`config.mk`:
```
export PLATFORM = asap7
export DESIGN_NAME = tap_controller
export DESIGN_NICKNAME = d
export VERILOG_FILES = /design/src/rtl/tap_controller.sv
export SDC_FILE = /design/constraint.sdc
export NUM_CORES = 1
export LEC_CHECK = 0
export ABC_CLOCK_PERIOD_IN_PS = 500
export BUFFER_PORTS_ARGS = -buffer_cell BUFx4_ASAP7_75t_R
export CAP_MARGIN = 15
export CORE_MARGIN = 1.5
export CORE_UTILIZATION = 45
export CORNER = BC
export CTS_CLUSTER_SIZE = 24
export DETAILED_ROUTE_END_ITERATION = 8
export PLACE_DENSITY = 0.64
export REMOVE_ABC_BUFFERS = 1
export SLEW_MARGIN = 25
export SYNTH_ARGS = -nofsm -noshare
export SYNTH_HDL_FRONTEND = slang
export SYNTH_SLANG_ARGS = --single-unit
```
`constraint.sdc`:
```
# times in ps, capacitances in fF
create_clock -name clock -period 500 [get_ports clock]
set_input_delay 100 -clock clock [delete_from_list [all_inputs] [get_ports clock]]
set_output_delay 100 -clock clock [all_outputs]
set_load 1 [all_outputs]
```
`src/rtl/tap_controller.sv`:
```
// IEEE 1149.1-style TAP controller with an instruction register, a bypass bit
// and a BIST run counter. It drives the boundary-scan chain and BILBO controls.
module tap_controller #(
  parameter int IR_W        = 3,
  parameter int BIST_CYCLES = 255
) (
  input  logic clock,
  input  logic rst_l,
  input  logic tms,
  input  logic tdi,
  output logic tdo,
  input  logic bsr_scan_out,
  output logic bsr_scan_in,
  output logic bsr_shift,
  output logic bsr_capture,
  output logic bsr_update,
  output logic bsr_en,
  output logic b1,
  output logic b2,
  output logic bist_done
);

  typedef enum logic [3:0] {
    TLR    = 4'd0,
    RTI    = 4'd1,
    SEL_DR = 4'd2,
    CAP_DR = 4'd3,
    SH_DR  = 4'd4,
    EX1_DR = 4'd5,
    PA_DR  = 4'd6,
    EX2_DR = 4'd7,
    UPD_DR = 4'd8,
    SEL_IR = 4'd9,
    CAP_IR = 4'd10,
    SH_IR  = 4'd11,
    EX1_IR = 4'd12,
    PA_IR  = 4'd13,
    EX2_IR = 4'd14,
    UPD_IR = 4'd15
  } tap_state_t;

  localparam logic [IR_W-1:0] OP_EXTEST  = '0;
  localparam logic [IR_W-1:0] OP_SAMPLE  = IR_W'(1);
  localparam logic [IR_W-1:0] OP_INTEST  = IR_W'(2);
  localparam logic [IR_W-1:0] OP_BIST    = IR_W'(3);
  localparam logic [IR_W-1:0] OP_BYPASS  = '1;
  localparam logic [IR_W-1:0] IR_CAPTURE = IR_W'(1);
  localparam logic [15:0]     BIST_MAX   = 16'(BIST_CYCLES);
  localparam logic [15:0]     BIST_LAST  = 16'(BIST_CYCLES - 1);

  tap_state_t      state, next_state;
  logic [IR_W-1:0] ir_shift;
  logic [IR_W-1:0] ir_active;
  logic            bypass_bit;
  logic [15:0]     bist_cnt;
  logic            bsr_sel;
  logic            bist_sel;
  logic            bist_run;

  always_comb begin
    next_state = TLR;
    unique case (state)
      TLR:    next_state = tms ? TLR    : RTI;
      RTI:    next_state = tms ? SEL_DR : RTI;
      SEL_DR: next_state = tms ? SEL_IR : CAP_DR;
      CAP_DR: next_state = tms ? EX1_DR : SH_DR;
      SH_DR:  next_state = tms ? EX1_DR : SH_DR;
      EX1_DR: next_state = tms ? UPD_DR : PA_DR;
      PA_DR:  next_state = tms ? EX2_DR : PA_DR;
      EX2_DR: next_state = tms ? UPD_DR : SH_DR;
      UPD_DR: next_state = tms ? SEL_DR : RTI;
      SEL_IR: next_state = tms ? TLR    : CAP_IR;
      CAP_IR: next_state = tms ? EX1_IR : SH_IR;
      SH_IR:  next_state = tms ? EX1_IR : SH_IR;
      EX1_IR: next_state = tms ? UPD_IR : PA_IR;
      PA_IR:  next_state = tms ? EX2_IR : PA_IR;
      EX2_IR: next_state = tms ? UPD_IR : SH_IR;
      UPD_IR: next_state = tms ? SEL_DR : RTI;
      default: next_state = TLR;
    endcase
  end

  assign bsr_sel  = (ir_active == OP_EXTEST) || (ir_active == OP_SAMPLE) ||
                    (ir_active == OP_INTEST);
  assign bist_sel = (ir_active == OP_BIST);
  assign bist_run = bist_sel && (state == RTI) && (bist_cnt < BIST_MAX);

  // Active IR is forced to BYPASS on the edge that enters TLR, so the
  // instruction is already BYPASS in the first TLR cycle.
  always_ff @(posedge clock or negedge rst_l) begin
    if (!rst_l) begin
      state     <= TLR;
      ir_shift  <= IR_CAPTURE;
      ir_active <= OP_BYPASS;
    end else begin
      state <= next_state;
      if (state == CAP_IR)
        ir_shift <= IR_CAPTURE;
      else if (state == SH_IR)
        ir_shift <= {tdi, ir_shift[IR_W-1:1]};
      if (next_state == TLR)
        ir_active <= OP_BYPASS;
      else if (state == UPD_IR)
        ir_active <= ir_shift;
    end
  end

  always_ff @(posedge clock or negedge rst_l) begin
    if (!rst_l)
      bypass_bit <= 1'b0;
    else if (state == CAP_DR)
      bypass_bit <= 1'b0;
    else if (state == SH_DR)
      bypass_bit <= tdi;
  end

  // Done is set by the increment that reaches the limit, so leaving RTI on
  // that same edge still flags completion.
  always_ff @(posedge clock or negedge rst_l) begin
    if (!rst_l) begin
      bist_cnt  <= '0;
      bist_done <= 1'b0;
    end else begin
      if (state == UPD_IR)
        bist_cnt <= '0;
      else if (bist_run)
        bist_cnt <= bist_cnt + 16'd1;
      if ((state == UPD_IR) || (next_state == TLR))
        bist_done <= 1'b0;
      else if (bist_run && (bist_cnt == BIST_LAST))
        bist_done <= 1'b1;
    end
  end

  always_comb begin
    tdo = 1'b0;
    if (state == SH_IR)
      tdo = ir_shift[0];
    else if (state == SH_DR)
      tdo = bsr_sel ? bsr_scan_out : bypass_bit;
  end

  assign bsr_scan_in = tdi;
  assign bsr_capture = bsr_sel && ((state == CAP_DR) || (state == SH_DR));
  assign bsr_shift   = bsr_sel && (state == SH_DR);
  assign bsr_update  = bsr_sel && (state == UPD_DR);
  assign bsr_en      = (ir_active == OP_EXTEST) || (ir_active == OP_INTEST);

  always_comb begin
    b1 = 1'b1;
    b2 = 1'b1;
    if (bist_sel && (state == SH_DR)) begin
      b1 = 1'b0;
      b2 = 1'b0;
    end else if (bist_run) begin
      b2 = 1'b0;
    end
  end

endmodule

```
==> results of run 1 <==
routing by layer:
metal,routed length (um),vias up,part of all wire,track usage
M7,0,-,0,0
M5,7,0,0.017,0.0119
M3,211,96,0.52,0.0965
M2,155,910,0.38,0.111
M6,0,0,0,0
M4,34,15,0.083,0.0112
M1,-,616,-,-
state kept, by name (all words and copies together) (netlist names):
name / flops
bist_cnt: 16
ir_shift: 3
bypass_bit: 1
state: 4
bist_done: 1
ir_active: 3
cell usage after synthesis:
cell          n  area [um^2]
TIEHIx1       1       0.0437
OR4x1         2        0.204
AND3x1       11        0.962
AND3x2        2        0.204
OAI21x1       3        0.350
AOI21x1       5        0.583
AO221x1       3        0.437
AO31x2        3        0.700
AND4x1        2        0.204
AO21x1       12         1.05
AND5x2        1        0.292
AND2x2        5        0.437
AO32x1        1        0.117
OA21x2        8        0.816
BUFx6f        1        0.146
DFFASRHQNx1  28         10.6
BUFx2         7        0.510
OR5x1         1        0.117
AND5x1        1        0.117
AND3x4        1        0.204
INVx1        18        0.787
XOR2x2        1        0.160
AND4x2        1        0.117
NAND2x1      10        0.875
OA211x2       4        0.467
XNOR2x2       1        0.160
NAND3x1       2        0.321
OR3x1        12         1.05
NOR2x1       15         1.31
AOI211x1      2        0.350
OR2x2         1       0.0875
kinds of logic (layout without fill, tap and decap cells):
kind of cell,after synthesis,count (layout),synth area share
DFF,28,28,0.446
buffers and inverters,26,35,0.0607
xor gates and xnor gates,2,2,0.0135
and+or+nand+nor,67,67,0.273
other,1,28,0.00184
AOI/OAI and AO/OA,41,41,0.205
report_power, final:
group | switching (mW) | internal, mW | leakage [nW] | total (mW)
Clock | 0.0254 | 0.0173 | 0.283 | 0.0428
Combinational | 0.0709 | 0.0739 | 9.33 | 0.145
Sequential | 0.0395 | 0.0880 | 3.00 | 0.128
worst paths after layout:
path                                endpoint  slack [ps]
worst max-delay path                      b2         155
worst min-delay path            bist_cnt[14]          39
worst max register to register   bist_cnt[5]         264
worst min register to register  bist_cnt[14]          39
max in group asynchronous        ir_shift[0]         404
min in group asynchronous        bist_cnt[3]          65
through the flow:
| step | total power, mW | std cells |
|---|---|---|
| 2_1_floorplan | 0.248 | 184 |
| 3_3_place_gp | 0.272 | 249 |
| 3_5_place_dp | 0.274 | 249 |
| 4_1_cts | 0.315 | 253 |
| 5_1_grt | 0.327 | 253 |
| 6_report | 0.315 | 253 |
layout make-up:
class / instances / area [um^2] / share of cell area
Multi-Input combinational cell: 110 / 11.7 / 0.424
Tap cell: 52 / 1.52 / 0.0550
Tie cell: 28 / 1.22 / 0.0444
Clock buffer: 4 / 0.394 / 0.0143
Inverter: 18 / 0.787 / 0.0286
Sequential cell: 28 / 10.6 / 0.385
Timing Repair Buffer: 13 / 1.33 / 0.0481
==> reports/metrics.yaml, run 1 <==
status: "complete, no violations"
cp_num_buf_inv: 2
grt_usage: 0.0476
critPathLaunchType: "register"
drv_cap: 0
place_area_um2: 27.2
ys.warnings.count: 1
fin_skew_ps: 4.15
die_w_um: 10.3
fillers: 267
die_h_um: 10.3
portBuffers: 13
remaining_drc_errors: 0
syn_to_final_growth_pct: 15.8
critPathRequiredTime_ps: 400
p_per_area_nw_per_um2: 11400
tns_ps: 0
worstSetupPathDepth: 5
end_kind: "primary output"
min-delay-start: "bist_cnt[14]"
synth_area_um2: 23.8
synthCells: 165
ant_nets: 0
routabilityCongestion: 0.529
die_area_um2: 105
via_per_inst: 6.47
ys_seq_area_frac: 0.446
overflow: 0
vias: 1637
worst_pin_slew_ps: 89.1
final_nets: 207
min_period_over_period: 0.689
rsz0062_at_grt: "no"
cts_setup_buffers: 0
ir_drop_v: 0.00288
relSlewSlack: 0.722
mostFrequentLayoutCells: "DFFASRHQNx1 (28), TIEHIx1 (28), INVx1 (18)"
critPathSlowestCell: "DFFASRHQNx1"
fmax_ghz: 2.90
insertion_delay_ps: 39
drv_slew: 0
min_path_type: "register to register"
fin_area_um2: 27.6
grt_pass1_wl_um: 682
root_buffer: "BUFx2"
clkSinkCount: 28
fin_crit_ps: 345
clk_path_buf_depth: 2
avgSynthCellArea_um2: 0.144
worstPathMaxFanout: 14
hold_viol: 0
path_class: "register to primary output"
rows: 26
dp_slack_ps: 202
min_path_cells: 1
cp_data_arrival_time_ps: 245
num_antenna_cells: 0
htreeDepth: 1
hold_ws_ps: 39.0
finalWirelength_um: 408
reg2regPathDepth: 5
critPathMaxStageDelay_ps: 79
rr_startpoint: "state[0]"
synth_seq_cells: 28
grt_pass1_vias: 1469
startpoint: "state[0]"
grt_max_degree: 29
cp_cell_sequence: "INVx1 > AND3x1 > NAND3x1 > OA21x2 > BUFx4"
setup_ws_ps: 155
ios: 14
ys_types: 31
numCtsBuffers: 3
hpwl_um: 316
first_iter_violations: 79
drive_above_1_share: 0.224
tritoncts: "built"
core_area_um2: 50.8
firstDrtPassIters: 3
final_core_util: 0.542
leakagePower_nw: 12.6
setup_violations: 0
path_delay_family: "flip-flops"
postCtsHoldBufs: 0
routedWlPerCell_um: 1.61
cts_resized: 0
start_util: 0.468
path_clk_slew_ps: 35
(Power assumes the default switching activity.)
==> run 2, diff against run 1 <==
--- a/config.mk
+++ b/config.mk
@@ -5,7 +5,7 @@
 export SDC_FILE = /design/constraint.sdc
 export NUM_CORES = 1
 export LEC_CHECK = 0
-export ABC_CLOCK_PERIOD_IN_PS = 500
+export ABC_CLOCK_PERIOD_IN_PS = 340
 export BUFFER_PORTS_ARGS = -buffer_cell BUFx4_ASAP7_75t_R
 export CAP_MARGIN = 15
 export CORE_MARGIN = 1.5
==> constraint.sdc (replaced) <==
# times in ps, capacitances in fF
create_clock -name clock -period 340 [get_ports clock]
set_input_delay 68 -clock clock [delete_from_list [all_inputs] [get_ports clock]]
set_output_delay 68 -clock clock [all_outputs]
set_load 1 [all_outputs]
==> run 2 against run 1 <==
Net effect:
- sequential power rose by 28%
- count of clock-buffer cells in the layout unchanged
- critical path type unchanged
- sequential share of layout area down 0.36 points
- clock power grew 46%
- clock skew grew 0.073 ps
- non-clock buffer count increased by 3
==> reports/metrics.yaml, run 2 (synthesis gave the netlist of run 1 again) <==
tritoncts: "built"
cp_data_arrival_time_ps: 242
overflow: 0
status: "complete, no violations"
start_util: 0.468
remaining_drc_errors: 0
m2_length_um: 178
worstSetupPathDepth: 6
hpwl_um: 326
syn_to_final_growth_pct: 16.9
fin_skew_ps: 4.22
fin_area_um2: 27.8
insertion_delay_ps: 39
root_buffer: "BUFx2"
worst_pin_slew_ps: 82.1
rr_startpoint: "state[2]"
worstPathMaxFanout: 14
p_per_area_nw_per_um2: 17000
die_w_um: 10.3
ios: 14
vias: 1605
core_area_um2: 50.8
dp_cells: 252
drv_cap: 0
power.share.clock: 0.132
numCtsBuffers: 3
p_comb_frac: 0.523
critPathSlowestCell: "DFFASRHQNx1"
grt_max_degree: 29
place_area_um2: 27.4
startpoint: "state[2]"
hold_viol: 0
critPathRequiredTime_ps: 272
rows: 26
die_h_um: 10.3
finalWirelength_um: 427
critPathLaunchType: "register"
seqPwrFrac: 0.346
intPower_mw: 0.271
grt_pass1_wl_um: 722
fin_crit_ps: 310
drv_slew: 0
path_class: "register to primary output"
largest_reg_flops: 16
num_antenna_cells: 0
first_iter_violations: 84
postCtsHoldBufs: 0
relSlewSlack: 0.743
cts_resized: 0
mostFrequentLayoutCells: "DFFASRHQNx1 (28), TIEHIx1 (28), INVx1 (18)"
switching_share: 0.428
cts_setup_buffers: 0
die_area_um2: 105
min_period_over_period: 0.912
reg2regPathDepth: 5
p_sw_mw: 0.203
clkSinkCount: 28
dp_slack_ps: 78.9
clk_path_buf_depth: 2
ir_drop_v: 0.00447
setup_violations: 0
finalNonFillerCells: 256
largestRegisters: "bist_cnt: 16 flops, state: 4 flops"
min_path_type: "input port to asynchronous set/reset pin"
path_clk_slew_ps: 35
portBuffers: 13
reg2reg_to: "bist_cnt[5]"
routabilityCongestion: 0.547
via_per_inst: 6.27
drive_above_1_share: 0.235
setup_ws_ps: 29.9
largest-register: "bist_cnt"
fmax_ghz: 3.22
rsz0062_at_grt: "no"
grt_pass1_vias: 1531
tns_ps: 0
end_kind: "primary output"
r2r_slack_ps: 108
path_delay_family: "flip-flops"
grt_usage: 0.0497
htreeDepth: 1
endpoint: "b2"
firstDrtPassIters: 3
ant_nets: 0
leakagePower_nw: 12.8
finalPower_mw: 0.473
cp_num_buf_inv: 2
final_nets: 210
cp_cell_sequence: "INVx1 > AND2x2 > AND3x1 > NAND2x1 > OA21x2 > BUFx4"
wl_m4_um: 20
routedWlPerCell_um: 1.67
route.m3.wl_um: 222
critPathMaxStageDelay_ps: 80
run 2: changes by cell type in the layout (fill, tap and decap cells not counted), sizes merged:
cell and change:
BUF +3
run 2: layout make-up:
| type | instances | area (um^2) |
|---|---|---|
| clock buffers | 4 | 0.394 |
| fillers | 275 | 23.0 |
| inverters | 18 | 0.787 |
| multi-input cells | 110 | 11.7 |
| flip-flops and latches | 28 | 10.6 |
| well taps | 52 | 1.52 |
| tie cells | 28 | 1.22 |
| repair buffers | 16 | 1.59 |
run 2: worst min-delay path by stage:
stage          cells after the start         from          end
3_3_place_gp                       1  bist_cnt[8]  bist_cnt[8]
4_1_cts                            1        rst_l   bypass_bit
5_1_grt                            1        rst_l   bypass_bit
3_5_place_dp                       1  ir_shift[0]  ir_shift[0]
6_report                           1        rst_l    bist_done
2_1_floorplan                      1  ir_shift[0]  ir_shift[0]
run 2: per-stage QoR:
| step | utilization | hold slack [ps] |
|---|---|---|
| after global placement | 0.540 | 39.7 |
| after CTS | 0.548 | 34.0 |
| after floorplan | - | 38.1 |
| after global routing | 0.548 | 31.9 |
| after detailed placement | 0.540 | 39.7 |
| final | 0.548 | 32.5 |
run 2: power groups by stage:
| stage | clock [mW] | sequential [mW] | combinational (mW) |
|---|---|---|---|
| 4_1_cts | 0.0640 | 0.163 | 0.247 |
| 2_1_floorplan | 0 | 0.183 | 0.182 |
| 5_1_grt | 0.0667 | 0.166 | 0.257 |
| 6_report | 0.0624 | 0.164 | 0.247 |
| 3_3_place_gp | 0 | 0.166 | 0.243 |
| 3_5_place_dp | 0 | 0.166 | 0.246 |
run 2: layer usage:
layer	GRT usage	up-vias	part of all wire
M4	0.0112	10	0.047
M7	0	-	0
M5	0.00923	0	0.012
M2	0.118	913	0.42
M6	0	0	0
M1	-	622	-
M3	0.101	60	0.52
==> run 3, diff against run 2 <==
--- a/config.mk
+++ b/config.mk
@@ -5,7 +5,7 @@
 export SDC_FILE = /design/constraint.sdc
 export NUM_CORES = 1
 export LEC_CHECK = 0
-export ABC_CLOCK_PERIOD_IN_PS = 340
+export ABC_CLOCK_PERIOD_IN_PS = 310
 export BUFFER_PORTS_ARGS = -buffer_cell BUFx4_ASAP7_75t_R
 export CAP_MARGIN = 15
 export CORE_MARGIN = 1.5
@@ -13,7 +13,7 @@
 export CORNER = BC
 export CTS_CLUSTER_SIZE = 24
 export DETAILED_ROUTE_END_ITERATION = 8
-export PLACE_DENSITY = 0.64
+export PLACE_DENSITY = 0.74
 export REMOVE_ABC_BUFFERS = 1
 export SLEW_MARGIN = 25
 export SYNTH_ARGS = -nofsm -noshare
==> constraint.sdc (replaced) <==
# times in ps, capacitances in fF
create_clock -name clock -period 310 [get_ports clock]
set_input_delay 62 -clock clock [delete_from_list [all_inputs] [get_ports clock]]
set_output_delay 62 -clock clock [all_outputs]
set_load 1 [all_outputs]
==> run 3 against run 2 <==
Net effect:
- count of clock-buffer cells in the layout decreased by 1
- sequential share of layout area hardly changed
- die area unchanged
- power up 7.5%
- wire length fell by 6.1%
- critical path depth unchanged
==> reports/metrics.yaml, run 3 (synthesis gave the netlist of run 1 again) <==
status: "complete, no violations"
root_buffer: "BUFx2"
grt_max_degree: 29
insertion_delay_ps: 39
tns_ps: 0
largestRegisters: "bist_cnt: 16 flops, state: 4 flops"
hold_viol: 0
min_period_over_period: 0.926
rsz0062_at_grt: "no"
first_iter_violations: 10
cts_setup_buffers: 0
cp_data_arrival_time_ps: 225
grt_pass1_vias: 1455
drv_cap: 0
fin_skew_ps: 4.35
worstPathMaxFanout: 9
relSlewSlack: 0.812
finalWirelength_um: 401
syn_to_final_growth_pct: 16.8
die_area_um2: 105
firstDrtPassIters: 2
critPathSlowestCell: "DFFASRHQNx1"
tritoncts: "built"
htreeDepth: 1
core_area_um2: 50.8
reg2regPathDepth: 5
p_per_area_nw_per_um2: 18300
power.share.clock: 0.114
route.m3.wl_um: 201
fillers: 282
largest_reg_flops: 16
via_per_inst: 6.42
r2r_slack_ps: 94
cts_resized: 0
final_nets: 211
min_path_type: "input port to asynchronous set/reset pin"
critPathRequiredTime_ps: 248
setup_violations: 0
routed.top_layer: "M5"
num_antenna_cells: 0
die_h_um: 10.3
portBuffers: 13
die_w_um: 10.3
path_clk_slew_ps: 36
end_kind: "primary output"
ant_nets: 0
intPower_mw: 0.287
wl_m4_um: 19
numCtsBuffers: 3
grt_pass1_wl_um: 657
hold_ws_ps: 25.7
start_util: 0.468
rr_startpoint: "state[2]"
cp_cell_sequence: "INVx1 > AND2x2 > AND3x1 > NAND2x1 > OA21x2 > BUFx4"
ios: 14
fin_crit_ps: 287
drv_slew: 0
finalNonFillerCells: 257
mostFrequentLayoutCells: "DFFASRHQNx1 (28), TIEHIx1 (28), INVx1 (18)"
p_sw_mw: 0.222
postCtsHoldBufs: 0
drive_above_1_share: 0.239
reg2reg_to: "bist_cnt[3]"
grt_usage: 0.0463
p_comb_frac: 0.539
path_class: "register to primary output"
vias: 1650
leakagePower_nw: 12.8
dp_cells: 253
seqPwrFrac: 0.347
largest-register: "bist_cnt"
critPathLaunchType: "register"
remaining_drc_errors: 0
worst_pin_slew_ps: 60.3
clk_path_buf_depth: 2
hpwl_um: 303
rows: 26
switching_share: 0.436
routabilityCongestion: 0.530
overflow: 0
fmax_ghz: 3.48
m2_length_um: 168
ir_drop_v: 0.00515
routedWlPerCell_um: 1.56
clkSinkCount: 28
critPathMaxStageDelay_ps: 68
finalPower_mw: 0.509
==> run 3: cell types whose count changed in the layout (fill, tap and decap cells not counted), sizes merged <==
cell	delta
INV	+1
==> run 3: worst max-delay path: cells and delay by family (launching register included) <==
kind | cells | cell delay [ps]
AND/OR/NAND/NOR | 3 | 59
buffers and inverters | 2 | 43
AO/OA/AOI/OAI | 1 | 15
flip-flops | 1 | 68
==> run 3: how the worst max path moves through the flow <==
stage | slack (ps) | to | from
2_1_floorplan | 80 | b2 | state[1]
3_3_place_gp | 74 | b2 | state[2]
3_5_place_dp | 70 | b2 | state[2]
4_1_cts | 24 | b2 | state[2]
5_1_grt | 15 | b2 | state[2]
6_report | 23 | b2 | state[2]
==> run 3: cell type report <==
cell class / count / area (um^2) / area share
Multi-Input combinational cell: 110 / 11.7 / 0.421
Clock buffer: 3 / 0.219 / 0.00787
Tap cell: 52 / 1.52 / 0.0545
Tie cell: 28 / 1.22 / 0.0440
Inverter: 18 / 0.787 / 0.0283
Sequential cell: 28 / 10.6 / 0.382
Clock inverter: 1 / 0.0729 / 0.00262
Timing Repair Buffer: 17 / 1.68 / 0.0603
==> run 3: layer usage <==
metal,up-vias,track usage
M1,624,-
M2,942,0.109
M3,71,0.0894
M4,13,0.00967
M5,0,0.0173
M6,0,0
M7,-,0
==> run 3: power by group through the flow <==
stage,Sequential (mW),Combinational [mW],Clock (mW)
floorplan,0.200,0.200,0
CTS,0.177,0.274,0.0589
global route,0.179,0.286,0.0624
finish,0.176,0.274,0.0580
global placement,0.180,0.274,0
detailed placement,0.180,0.273,0
==> run 3: through the flow <==
stage                     instance area [um^2]  setup slack (ps)   util
after floorplan                           24.3              80.4      -
after global placement                    27.5              74.4  0.542
after detailed placement                  27.5              70.4  0.542
after CTS                                 27.8              24.1  0.547
after global routing                      27.8              15.2  0.547
final                                     27.8              22.9  0.547
